File: src/rtl/reg_writeback_queue.sv
// reg_writeback_queue
// Register-file write-back unit. ALU results (destination register and value)
// enter through a valid/ready handshake and wait in a small in-order FIFO.
// Entries then drive the register-file write port, at most one write per cycle.
// The unit also reports pending-write hazards and supplies the newest pending
// value for the two decode-stage read addresses.
//
// Ports:
//   CLK, RESET            clock; asynchronous active-high reset
//   in_valid/in_ready     result handshake; in_reg/in_data carry the result
//   wr_hold               register file busy, no pop this cycle
//   RegWrite/WriteReg/WriteData   registered write port to the register file
//   ReadReg1/ReadReg2     decode-stage read addresses
//   hazard1/hazard2       a write to ReadRegN is still pending
//   fwd_data1/fwd_data2   newest pending value for ReadRegN (0 if none)
//   count/empty/full      FIFO occupancy
module reg_writeback_queue #(
  parameter int DEPTH  = 4,
  parameter int DATA_W = 32,
  parameter int ADDR_W = 5
) (
  input  logic                     CLK,
  input  logic                     RESET,
  input  logic                     in_valid,
  output logic                     in_ready,
  input  logic [ADDR_W-1:0]        in_reg,
  input  logic [DATA_W-1:0]        in_data,
  input  logic                     wr_hold,
  output logic                     RegWrite,
  output logic [ADDR_W-1:0]        WriteReg,
  output logic [DATA_W-1:0]        WriteData,
  input  logic [ADDR_W-1:0]        ReadReg1,
  input  logic [ADDR_W-1:0]        ReadReg2,
  output logic                     hazard1,
  output logic                     hazard2,
  output logic [DATA_W-1:0]        fwd_data1,
  output logic [DATA_W-1:0]        fwd_data2,
  output logic [$clog2(DEPTH):0]   count,
  output logic                     empty,
  output logic                     full
);

  localparam int PTR_W = $clog2(DEPTH);
  localparam int CNT_W = PTR_W + 1;

  logic [PTR_W-1:0]  wr_ptr_reg;
  logic [PTR_W-1:0]  rd_ptr_reg;
  logic [CNT_W-1:0]  count_reg;
  logic [CNT_W-1:0]  count_next;
  logic              regwrite_reg;
  logic [ADDR_W-1:0] writereg_reg;
  logic [DATA_W-1:0] writedata_reg;

  // Entry storage is read combinationally by the hazard logic, so it is
  // kept in flops rather than block RAM. Validity comes from the pointers
  // and count, so the contents need no reset.
  logic [ADDR_W-1:0] entry_addr_reg [DEPTH];
  logic [DATA_W-1:0] entry_data_reg [DEPTH];

  logic push_acc;
  logic push_en;
  logic pop_en;

  assign empty    = (count_reg == '0);
  assign full     = (count_reg == CNT_W'(DEPTH));
  assign in_ready = !full;
  assign count    = count_reg;

  assign push_acc = in_valid && in_ready;
  // A result for register 0 completes the handshake but is dropped.
  assign push_en  = push_acc && (in_reg != '0);
  assign pop_en   = !empty && !wr_hold;

  always_comb begin
    count_next = count_reg;
    case ({push_en, pop_en})
      2'b10:   count_next = count_reg + CNT_W'(1);
      2'b01:   count_next = count_reg - CNT_W'(1);
      default: count_next = count_reg;
    endcase
  end

  always_ff @(posedge CLK or posedge RESET) begin
    if (RESET) begin
      wr_ptr_reg    <= '0;
      rd_ptr_reg    <= '0;
      count_reg     <= '0;
      regwrite_reg  <= 1'b0;
      writereg_reg  <= '0;
      writedata_reg <= '0;
    end else begin
      count_reg    <= count_next;
      regwrite_reg <= pop_en;
      if (push_en) begin
        wr_ptr_reg <= wr_ptr_reg + PTR_W'(1);
      end
      if (pop_en) begin
        rd_ptr_reg    <= rd_ptr_reg + PTR_W'(1);
        writereg_reg  <= entry_addr_reg[rd_ptr_reg];
        writedata_reg <= entry_data_reg[rd_ptr_reg];
      end
    end
  end

  always_ff @(posedge CLK) begin
    if (push_en) begin
      entry_addr_reg[wr_ptr_reg] <= in_reg;
      entry_data_reg[wr_ptr_reg] <= in_data;
    end
  end

  assign RegWrite  = regwrite_reg;
  assign WriteReg  = writereg_reg;
  assign WriteData = writedata_reg;

  // Entries re-ordered by age: slot 0 is the head (oldest queued), slot
  // DEPTH-1 the newest possible position.
  logic              age_valid [DEPTH];
  logic [ADDR_W-1:0] age_addr  [DEPTH];
  logic [DATA_W-1:0] age_data  [DEPTH];

  genvar gi;
  generate
    for (gi = 0; gi < DEPTH; gi++) begin : g_age
      logic [PTR_W-1:0] idx;
      assign idx           = rd_ptr_reg + PTR_W'(gi);
      assign age_valid[gi] = (CNT_W'(gi) < count_reg);
      assign age_addr[gi]  = entry_addr_reg[idx];
      assign age_data[gi]  = entry_data_reg[idx];
    end
  endgenerate

  // Scan oldest to newest so the last match wins. The output register is
  // older than every queued entry, so it is considered first.
  always_comb begin
    hazard1   = 1'b0;
    hazard2   = 1'b0;
    fwd_data1 = '0;
    fwd_data2 = '0;
    if (regwrite_reg && (writereg_reg == ReadReg1) && (ReadReg1 != '0)) begin
      hazard1   = 1'b1;
      fwd_data1 = writedata_reg;
    end
    if (regwrite_reg && (writereg_reg == ReadReg2) && (ReadReg2 != '0)) begin
      hazard2   = 1'b1;
      fwd_data2 = writedata_reg;
    end
    for (int i = 0; i < DEPTH; i++) begin
      if (age_valid[i] && (age_addr[i] == ReadReg1) && (ReadReg1 != '0)) begin
        hazard1   = 1'b1;
        fwd_data1 = age_data[i];
      end
      if (age_valid[i] && (age_addr[i] == ReadReg2) && (ReadReg2 != '0)) begin
        hazard2   = 1'b1;
        fwd_data2 = age_data[i];
      end
    end
  end

endmodule

File: config.mk
export PLATFORM = asap7
export DESIGN_NAME = reg_writeback_queue
export DESIGN_NICKNAME = d
export VERILOG_FILES = /design/src/rtl/reg_writeback_queue.sv
export SDC_FILE = /design/constraint.sdc
export NUM_CORES = 1
export LEC_CHECK = 0
export BUFFER_PORTS_ARGS = -buffer_cell BUFx4_ASAP7_75t_R
export CAP_MARGIN = 20
export CORE_UTILIZATION = 40
export CORNER = TC
export DETAILED_ROUTE_END_ITERATION = 12
export PLACE_DENSITY = 0.69
export SETUP_SLACK_MARGIN = 10.0
export SLEW_MARGIN = 10
export SYNTH_ARGS = -nofsm -noshare
export SYNTH_HDL_FRONTEND = slang
export SYNTH_SLANG_ARGS = --single-unit
File: constraint.sdc
# times in ps, capacitances in fF
create_clock -name CLK -period 780 [get_ports CLK]
set_input_delay 39 -clock CLK [delete_from_list [all_inputs] [get_ports CLK]]
set_output_delay 39 -clock CLK [all_outputs]
set_load 10 [all_outputs]
==> results of run 1 <==
power groups by stage:
| stage | clock, mW | combinational (mW) | sequential [mW] |
|---|---|---|---|
| floorplan | 0 | 2.04 | 0.710 |
| global placement | 0 | 2.31 | 0.735 |
| detailed placement | 0 | 2.33 | 0.736 |
| CTS | 0.323 | 2.34 | 0.727 |
| global route | 0.332 | 2.44 | 0.738 |
| finish | 0.321 | 2.36 | 0.728 |
logic make-up after synthesis:
group / after synthesis
AOI/OAI and AO/OA: 801
xor gates and xnor gates: 43
buffers and inverters: 328
DFF: 193
other: 1
and+or+nand+nor: 672
through the flow:
| stage | cells | util, % | hold slack, ps | total power [mW] | cell area [um^2] |
|---|---|---|---|---|---|
| floorplan | 2082 | - | 47.2 | 2.75 | 238 |
| global placement | 2258 | 42.5 | 70.3 | 3.04 | 248 |
| detailed placement | 2258 | 42.5 | 69.9 | 3.07 | 248 |
| CTS | 2332 | 44.6 | 0.201 | 3.39 | 260 |
| global route | 2331 | 44.6 | 0.0147 | 3.51 | 260 |
| finish | 2331 | 44.6 | 3.77 | 3.41 | 260 |
how the worst min path moves through the flow:
stage | start | end | cells past startpoint
floorplan | in_data[5] | entry_data_reg[1][5] | 1
global placement | entry_data_reg[1][7] | entry_data_reg[1][7] | 2
detailed placement | entry_data_reg[1][7] | entry_data_reg[1][7] | 2
CTS | in_data[15] | entry_data_reg[1][15] | 3
global route | in_data[15] | entry_data_reg[1][15] | 3
finish | in_data[15] | entry_data_reg[2][15] | 3
synth_stat cells (51+ instances only):
| cell | count |
|---|---|
| AO221x1 | 64 |
| INVx1 | 141 |
| OA21x2 | 205 |
| NAND2x1 | 216 |
| AOI21x1 | 135 |
| NOR2x1 | 196 |
| OR3x1 | 51 |
| AO21x1 | 273 |
| AND2x2 | 90 |
| OA211x2 | 91 |
| BUFx2 | 150 |
| DFFHQNx1 | 148 |
final cells by class:
cell class                 instances  area (um^2)  area share (%)
timing repair buffer             225         22.2            8.54
multi-input combinational       1516          155            59.5
inverter                         142         6.33            2.43
tie                               45         1.97           0.757
clock inverter                    14         3.62            1.39
tap                              178         5.19            2.00
clock buffer                      18         5.74            2.21
sequential                       193         60.2            23.2
per-layer routing:
layer  track usage [%]  routed length [um]  vias to the layer above
M7                   0                   0                        -
M3                20.1                2820                     1427
M6                   0                   1                        0
M1                   -                   -                     7194
M2                26.2                2430                    10400
M5                2.71                 204                        2
M4                3.49                 829                      196
worst register-to-register path: cells and delay by family (launching register included):
| kind | cells | stage delay [ps] |
|---|---|---|
| AOI/OAI and AO/OA | 1 | 26 |
| buffers and inverters | 1 | 71 |
| and+or+nand+nor | 5 | 270 |
| DFF | 1 | 88 |
timing repair:
action | 4_1_cts | 5_1_grt
hold buffers | 42 | 0
hold endpoints to repair | 147 | 0
endpoints found under the setup margin | 0 | 12
==> key figures, run 1 <==
Outcome
  – Status: complete, no violations

Floorplanning
  – Rows: slightly below 90
  – I/O Pins: ~160
  – Total die area: a little under 700 um^2
  – Chip height: around 26 um
  – Core area: 583 um^2
  – Initial Util: a little over 40%
  – Die width: approximately 26 um

Power and ir drop
  – Sequential power share: about a fifth
  – Leakage: about 230 nW
  – Clock share of power: a little under a tenth
  – Power Internal: approximately 1.7 mW
  – NetSw: between 1.5 and 2 mW
  – Power per cell area: between 10000 and 15000 nW/um^2
  – Comb power frac: between 60 and 70%
  – Sw Share: around half
  – Peak VDD IR: around 5000 uV

Placement
  – HPWL Detailed: around 4.4 mm
  – DP Worst Slack: ~140 ps
  – I/O Buffers: 160
  – Gp weighted congestion: just over 0.6

Global route
  – Global-route wire length before repair: 9.45 mm
  – Pin count of the biggest net entering global routing: about 160
  – Vias in the first global route: 16700
  – GRT Total Usage: 10.7%
  – GR Overflow Total: 0

Drt
  – Remaining antenna violation count after routing: 0
  – Initial drt markers: about 530
  – Drt total wl: around 6.3 mm
  – Wire per inst: about 2.7 um
  – DRC viols: 0
  – Post-DR vias/cell: about 8
  – Total number of vias: 19200
  – DR pass1 iterations: 4

CTS
  – Post-CTS Setup Bufs: 0
  – Worst skew pair latency: ~83 ps
  – Sink Count: 193
  – Clock Tree Root: BUFx8
  – Reg clk slew, reported paths: about 19 ps
  – TritonCTS buffer count: 17
  – CTS tree: done
  – Post-CTS Resized: 0
  – Clk buf depth: 2
  – H-tree depth: 4

Final layout
  – Most frequent cells in the layout: AO21x1, NAND2x1, OA21x2, NOR2x1, BUFx4
  – Leading cell type in the layout, fill and taps excluded: AO21x1
  – P&R area growth vs syn: 10.1%
  – # nets final: 2191
  – # diodes: 0
  – Layout filler cell count: between 2000 and 3000
  – Max reg flops: 128
  – Share of layout cells above drive strength 1: approximately 33%

STA
  – Final min period: approximately 730 ps
  – Final WS setup: around 47 ps
  – Final hold vios: 0
  – Final setup vio count: 0
  – Final period util: between 90% and 100%
  – Max Transition Viols Final: 0
  – Fmax: 1360 MHz
  – Setup TNS: 0 ps
  – RSZ-0062 raised after global routing: no
  – Slew HR: approximately an eighth
  – Clock skew: between 7 and 8 ps
  – Least-Margin Pin Slew: between 200 and 300 ps

Setup path
  – Slowest stage delay, CP: ~77 ps
  – Critical Path Sink: fwd_data2[22]
  – Critical Path RT: 741 ps
  – Terminus of the critical flop-to-flop path: entry_data_reg[1][1]
  – Slowest cell on crit path: NOR2x1
  – Cell count along the critical path: 11
  – CP arrival: just under 700 ps
  – Flop2flop setup slack: between 300 and 400 ps
  – Worst setup path start: rd_ptr_reg[1]
  – CP Cell Sequence: BUFx6f > NOR2x1 > OA211x2 > AO21x1 > OR3x1 > OR4x1 > NOR2x1 > NOR2x1 > BUFx3 > AO221x1 > BUFx4
  – Startpoint types: register
  – Worst reg2reg path depth: 7
  – Worst path most repeated cell: NOR2x1
  – Kind of critical path: reg -> out
  – Max Fanout on Critical Path: 170
  – Worst Setup End Kind: output port
  – Crit Reg-Reg Startpoint: count[0]
  – CP bufs+invs: 3
  – Delay-heaviest family, CP: simple AND/OR/NAND/NOR gates

Yosys
  – Post-synthesis compound-gate area fraction: between 30% and 40%
  – Post-synth top area share: between 10% and 20%
  – Gate Count Post-Synth: a little over 2000
  – XOR/XNOR Fraction of Synth Area: a little under 3%
  – Post-synth top area cell: DFFHQNx1
  – Most used DFF post-synth: DFFHQNx1
  – Synthesized area: 236 um^2
  – Post-synthesis adder-cell area fraction: 0%
  – Asr flop ratio synth: between 20% and 30%
  – FF+latch count, synth: between 150 and 200
  – Count of different cell masters after synthesis: 38
  – Synthesized area per cell: 0.116 um^2
  – Simple-gate portion of the synthesized area: a little over a quarter
  – Largest family of logic cells by synthesized area: compound AO/OA/AOI/OAI gates
  – Largest cells by area after synthesis: DFFHQNx1, AO21x1, OA21x2
  – Seq/Total Area, Yosys: between 20% and 30%
  – Ys Warns: 1

Worst hold path
  – HP Class: in -> reg

Job
  – Max-Cap Viols: 0
No activity file was read; power rests on OpenSTA's default activity.
==> inputs of run 2 (changes only) <==
--- a/config.mk
+++ b/config.mk
@@ -7,6 +7,7 @@
 export LEC_CHECK = 0
 export BUFFER_PORTS_ARGS = -buffer_cell BUFx4_ASAP7_75t_R
 export CAP_MARGIN = 20
+export CORE_MARGIN = 1.5
 export CORE_UTILIZATION = 40
 export CORNER = TC
 export DETAILED_ROUTE_END_ITERATION = 12
==> key figures, run 2 (synthesis results as in run 1) <==
CTS
  – Worst skew pair latency: 84 ps (was 83 ps)
  – Clock Tree Root: BUFx8 (unchanged)
  – CTS tree: done (unchanged)
  – Sink Count: 193 (unchanged)
  – Post-CTS Setup Bufs: 0 (unchanged)
  – Reg clk slew, reported paths: 18 ps (was 19 ps)
  – Clk buf depth: 2 (unchanged)
  – TritonCTS buffer count: 17 (unchanged)
  – H-tree depth: 4 (unchanged)

STA
  – Final period util: 96.4% (was 94.0%)
  – Clock skew: 7.93 ps (was 7.90 ps)
  – Setup TNS: 0 ps (unchanged)
  – Final min period: 752 ps (was 733 ps)
  – Final setup vio count: 0 (unchanged)
  – Slew HR: 8.90% (was 12.6%)
  – RSZ-0062 raised after global routing: no (unchanged)
  – Least-Margin Pin Slew: 292 ps (was 280 ps)
  – Final hold vios: 0 (unchanged)
  – Fmax: 1330 MHz (was 1360 MHz)
  – Max Transition Viols Final: 0 (unchanged)

Setup path
  – Worst reg2reg path depth: 7 (unchanged)
  – Worst Setup End Kind: output port (unchanged)
  – Kind of critical path: reg -> out (unchanged)
  – CP bufs+invs: 2 (was 3)
  – CP Cell Sequence: BUFx6f > NAND2x1 > OA21x2 > XNOR2x2 > AND3x1 > AO21x1 > AND5x1 > NOR2x1 > AO221x1 > BUFx4 (was BUFx6f > NOR2x1 > OA211x2 > AO21x1 > OR3x1 > OR4x1 > NOR2x1 > NOR2x1 > BUFx3 > AO221x1 > BUFx4)
  – CP arrival: 713 ps (was 694 ps)
  – Flop2flop setup slack: 329 ps (was 316 ps)
  – Max Fanout on Critical Path: 44 (was 170)
  – Slowest cell on crit path: NOR2x1 (unchanged)
  – Slowest stage delay, CP: 114 ps (was 77 ps)
  – Startpoint types: register (unchanged)
  – Delay-heaviest family, CP: simple AND/OR/NAND/NOR gates (unchanged)
  – Critical Path RT: 741 ps (about the same)
  – Terminus of the critical flop-to-flop path: entry_data_reg[2][21] (was entry_data_reg[1][1])
  – Crit Reg-Reg Startpoint: count[0] (unchanged)

Final layout
  – FF+latch area: 60.2 um^2 (unchanged)
  – P&R area growth vs syn: 10.9% (was 10.1%)
  – Fin util: 44.9% (was 44.6%)
  – Share of layout cells above drive strength 1: 33.1% (was 32.7%)
  – # nets final: 2201 (was 2191)
  – Leading cell type in the layout, fill and taps excluded: AO21x1 (unchanged)
  – # diodes: 0 (unchanged)
  – Layout filler cell count: 2871 (was 2848)
  – Max reg flops: 128 (unchanged)
  – Area taken by multi-input logic gates: 155 um^2 (unchanged)
  – Most frequent cells in the layout: AO21x1, NAND2x1, OA21x2, NOR2x1, BUFx4 (unchanged)

Floorplanning
  – I/O Pins: 161 (unchanged)
  – Chip height: 27.3 um (was 26.3 um)
  – Core area: 583 um^2 (unchanged)
  – Total die area: 745 um^2 (was 692 um^2)
  – Initial Util: 40.5% (unchanged)
  – Rows: 89 (unchanged)
  – Die width: 27.3 um (was 26.3 um)

Global route
  – Vias in the first global route: 16900 (was 16700)
  – Global-route wire length before repair: 9.67 mm (was 9.45 mm)
  – GRT Total Usage: 10.4% (was 10.7%)
  – Pin count of the biggest net entering global routing: 171 (was 161)
  – GR Overflow Total: 0 (unchanged)

Placement
  – Gp weighted congestion: 0.625 (was 0.605)
  – I/O Buffers: 160 (unchanged)
  – HPWL Detailed: 4.70 mm (was 4.43 mm)

Worst hold path
  – Hold_sp: in_data[13] (was in_data[15])
  – Min-Delay Path Depth: 3 (unchanged)
  – HP Class: in -> reg (unchanged)
  – Hold Path End: entry_data_reg[2][13] (was entry_data_reg[2][15])

Power and ir drop
  – Power per cell area: 13200 nW/um^2 (was 13100 nW/um^2)
  – Leakage: 228 nW (was 226 nW)
  – Peak VDD IR: 4250 uV (was 5010 uV)
  – Pwr Total: 3.44 mW (was 3.41 mW)

Drt
  – Total number of vias: 19300 (was 19200)
  – Drt total wl: 6.53 mm (was 6.29 mm)
  – Wire per inst: 2.79 um (was 2.70 um)
  – DRC viols: 0 (unchanged)
  – Remaining antenna violation count after routing: 0 (unchanged)
  – DR pass1 iterations: 4 (unchanged)
  – Initial drt markers: 523 (was 531)
  – Post-DR vias/cell: 8.25 (about the same)

Outcome
  – Status: complete, no violations (unchanged)

Job
  – Max-Cap Viols: 0 (unchanged)
[run 2: cell types whose count changed in the layout (fill, tap and decap cells not counted), sizes merged]
| cell | before | now |
|---|---|---|
| BUF | 243 | 253 |
| CKINVDC | 9 | 10 |
| INV | 147 | 146 |
[run 2: per-layer routing]
| metal | global-route usage, % | vias to the layer above | routed length, um |
|---|---|---|---|
| M1 | - | 7214 | - |
| M2 | 24.8 | 10500 | 2450 |
| M3 | 19.5 | 1371 | 2970 |
| M4 | 3.38 | 186 | 844 |
| M5 | 3.12 | 0 | 278 |
| M6 | 0 | 0 | 0 |
| M7 | 0 | - | 0 |
[run 2: how the worst max path moves through the flow]
stage | start | end | slack (ps) | cells past startpoint
floorplan | count[2] | fwd_data1[16] | 334 | 11
global placement | rd_ptr_reg[0] | fwd_data2[14] | 160 | 10
detailed placement | rd_ptr_reg[0] | fwd_data2[13] | 145 | 10
CTS | rd_ptr_reg[0] | fwd_data2[13] | 52 | 10
global route | rd_ptr_reg[0] | fwd_data2[13] | 25 | 10
finish | rd_ptr_reg[0] | fwd_data2[13] | 28 | 10
[run 2: area by class of cell]
cell class | instances | share of cell area [%]
Multi-Input combinational cell | 1516 | 59.1
Sequential cell | 193 | 23.0
Timing Repair Buffer | 235 | 8.95
Inverter | 142 | 2.42
Clock buffer | 18 | 2.19
Tap cell | 178 | 1.98
Clock inverter | 14 | 1.61
Tie cell | 45 | 0.752
[run 2: report_power, final]
group          leakage [nW]  switching (mW)  internal, mW
sequential             42.3           0.165         0.565
combinational           174            1.37          1.02
clock                  12.3           0.155         0.177
[run 2: what timing repair did]
item / in CTS / in global routing
hold endpoints to repair: 148 / 0
hold buffers: 47 / 0
gates resized for setup: 0 / 0
[run 2: tightest hold or removal path: stages]
cell	delay (ps)
BUFx2	16
BUFx4	26
AO21x1	21
[run 2: through the flow]
| step | setup WS [ps] | area (um^2) | instances | hold slack, ps |
|---|---|---|---|---|
| after floorplan | 334 | 238 | 2082 | 47.2 |
| after global placement | 160 | 248 | 2261 | 70.9 |
| after detailed placement | 145 | 248 | 2261 | 71.6 |
| after CTS | 52.2 | 261 | 2340 | 0.0164 |
| after global routing | 24.9 | 262 | 2341 | 0.282 |
| final | 27.9 | 262 | 2341 | 3.66 |
==> inputs of run 3 (changes only) <==
--- a/config.mk
+++ b/config.mk
@@ -11,8 +11,8 @@
 export CORE_UTILIZATION = 40
 export CORNER = TC
 export DETAILED_ROUTE_END_ITERATION = 12
-export PLACE_DENSITY = 0.69
-export SETUP_SLACK_MARGIN = 10.0
+export MAX_ROUTING_LAYER = M5
+export PLACE_DENSITY = 0.71
 export SLEW_MARGIN = 10
 export SYNTH_ARGS = -nofsm -noshare
 export SYNTH_HDL_FRONTEND = slang
==> constraint.sdc (replaced) <==
# times in ps, capacitances in fF
create_clock -name CLK -period 671 [get_ports CLK]
set_input_delay 33.55 -clock CLK [delete_from_list [all_inputs] [get_ports CLK]]
set_output_delay 33.55 -clock CLK [all_outputs]
set_load 10 [all_outputs]
==> key figures, run 3 (synthesis results as in run 1) <==
Outcome
  – Status: complete, no violations (unchanged)

STA
  – Clock skew: 11.3 ps (was 7.93 ps)
  – RSZ-0062 raised after global routing: no (unchanged)
  – Least-Margin Pin Slew: 313 ps (was 292 ps)
  – Slew HR: 2.19% (was 8.90%)
  – Final hold vios: 0 (unchanged)
  – Setup TNS: 0 ps (unchanged)
  – Final setup vio count: 0 (unchanged)
  – Final period util: between 90% and 100%
  – Max Transition Viols Final: 0 (unchanged)
  – Final min period: roughly 650 ps
  – Fmax: about 1500 MHz

Setup path
  – Worst setup path start: rd_ptr_reg[1] (was rd_ptr_reg[0])
  – CP arrival: 621 ps (was 713 ps)
  – CP bufs+invs: 2 (unchanged)
  – Kind of critical path: reg -> out (unchanged)
  – Max Fanout on Critical Path: 81 (was 44)
  – Delay-heaviest family, CP: simple AND/OR/NAND/NOR gates (unchanged)
  – CP Cell Sequence: BUFx6f > OA211x2 > OA21x2 > OR5x1 > OR4x2 > AND3x1 > OA21x2 > AO221x1 > BUFx4 (was BUFx6f > NAND2x1 > OA21x2 > XNOR2x2 > AND3x1 > AO21x1 > AND5x1 > NOR2x1 > AO221x1 > BUFx4)
  – Critical Path RT: 637 ps (was 741 ps)
  – Slowest cell on crit path: OR4x2 (was NOR2x1)
  – Worst Setup End Kind: output port (unchanged)
  – Slowest stage delay, CP: 97 ps (was 114 ps)
  – Worst path most repeated cell: OA21x2
  – Startpoint types: register (unchanged)
  – Crit Reg-Reg Startpoint: count[0] (unchanged)

CTS
  – Sink Count: 193 (unchanged)
  – Worst skew pair latency: 89 ps (was 84 ps)
  – TritonCTS buffer count: 17 (unchanged)
  – Reg clk slew, reported paths: 17 ps (was 18 ps)
  – Clk buf depth: 2 (unchanged)
  – CTS tree: done (unchanged)
  – Clock Tree Root: BUFx8 (unchanged)
  – H-tree depth: 4 (unchanged)

Global route
  – GRT Total Usage: 13.0% (was 10.4%)
  – Routing usage on M2: 24.2% (was 24.8%)
  – M4 Usage GRT: 2.64% (was 3.38%)
  – GR Layer Usage M3: 19.2% (was 19.5%)
  – Global-route wire length before repair: 9.38 mm (was 9.67 mm)
  – Vias in the first global route: 16500 (was 16900)
  – GR Overflow Total: 0 (unchanged)
  – GRT Max-Usage Layer: M2 (unchanged)
  – Pin count of the biggest net entering global routing: 152 (was 171)

Placement
  – HPWL Detailed: 4.58 mm (was 4.70 mm)
  – Gp weighted congestion: 0.655 (was 0.625)
  – I/O Buffers: 160 (unchanged)

Drt
  – Total number of vias: 19200 (was 19300)
  – DRC viols: 0 (unchanged)
  – Remaining antenna violation count after routing: 0 (unchanged)
  – Drt total wl: 6.29 mm (was 6.53 mm)
  – Post-DR vias/cell: 8.10 (was 8.25)
  – Wire per inst: 2.65 um (was 2.79 um)
  – Initial drt markers: 509 (was 523)
  – DR pass1 iterations: 4 (unchanged)

Power and ir drop
  – Power per cell area: 15100 nW/um^2 (was 13200 nW/um^2)
  – Peak VDD IR: 5760 uV (was 4250 uV)
  – Leakage: 231 nW (was 228 nW)
  – Pwr Total: 4.00 mW (was 3.44 mW)

Final layout
  – Share of layout cells above drive strength 1: 34.1% (was 33.1%)
  – # nets final: 2234 (was 2201)
  – Leading cell type in the layout, fill and taps excluded: AO21x1 (unchanged)
  – # diodes: 0 (unchanged)
  – Most frequent cells in the layout: AO21x1, NAND2x1, OA21x2, NOR2x1, BUFx4 (unchanged)
  – Max reg flops: 128 (unchanged)
  – P&R area growth vs syn: 12.3% (was 10.9%)

Floorplanning
  – I/O Pins: 161 (unchanged)
  – Initial Util: 40.5% (unchanged)
  – Die width: 27.3 um (unchanged)
  – Rows: 89 (unchanged)
  – Core area: 583 um^2 (unchanged)
  – Total die area: 745 um^2 (unchanged)
  – Chip height: 27.3 um (unchanged)

Job
  – Max-Cap Viols: 0 (unchanged)

Worst hold path
  – HP Class: in -> reg (unchanged)
  – Hold_sp: in_data[2] (was in_data[13])
[run 3: changes by cell type in the layout (fill, tap and decap cells not counted), sizes merged]
cell / delta
CKINVDC: +4
BUF: +32
INV: -3
[run 3: routing by layer]
layer  vias to the layer above  wire length [um]
M1                        7280                 -
M2                       10500              2440
M3                        1271              2900
M4                         184               695
M5                           0               250
M6                           0                 0
M7                           -                 0
[run 3: where the power goes]
group	leakage [nW]	switching, mW	total, mW	internal (mW)
logic	177	1.58	2.76	1.18
clock network	12.3	0.192	0.389	0.197
registers	42.3	0.188	0.845	0.657
[run 3: final timing paths]
| check | cells past startpoint | end | slack [ps] |
|---|---|---|---|
| max | 9 | fwd_data2[20] | 16 |
| min | 3 | entry_data_reg[2][2] | 4 |
| max reg2reg | 7 | entry_data_reg[2][11] | 236 |
| min reg2reg | 2 | entry_data_reg[1][7] | 70 |
| max in group asynchronous | 4 | WriteData[5] | 598 |
| min in group asynchronous | 4 | WriteReg[1] | 17 |
[run 3: area by class of cell]
| cell class | instances | area [um^2] |
|---|---|---|
| fillers | 2870 | 317 |
| multi-input cells | 1516 | 155 |
| flip-flops and latches | 193 | 60.2 |
| repair buffers | 268 | 26.0 |
| inverters | 142 | 6.33 |
| clock inverters | 15 | 5.38 |
| clock buffers | 17 | 5.31 |
| well taps | 178 | 5.19 |
| tie cells | 45 | 1.97 |
[run 3: what timing repair did]
item                                    CTS  global route
endpoints found under the setup margin    0            31
resized for setup                         0             1
hold buffers                             69             6
hold endpoints to repair                152            16
setup buffers                             0             2
[run 3: per-stage QoR]
stage | setup slack, ps | std cells | hold slack (ps) | utilization (%) | cell area, um^2
detailed placement | 102 | 2265 | 68.9 | 42.7 | 249
CTS | 9.83 | 2366 | 0.0591 | 45.4 | 265
finish | 16.4 | 2374 | 4.15 | 45.5 | 265
global route | 1.51 | 2374 | 0.0902 | 45.5 | 265
global placement | 107 | 2265 | 68.7 | 42.7 | 249
floorplan | 230 | 2082 | 41.7 | - | 238
[run 3: worst register-to-register path, delay by kind of cell, from the launching register on]
family,cells,stage delay (ps)
simple gates,5,260
buf+inv,1,55
compound gates,1,26
flops,1,87
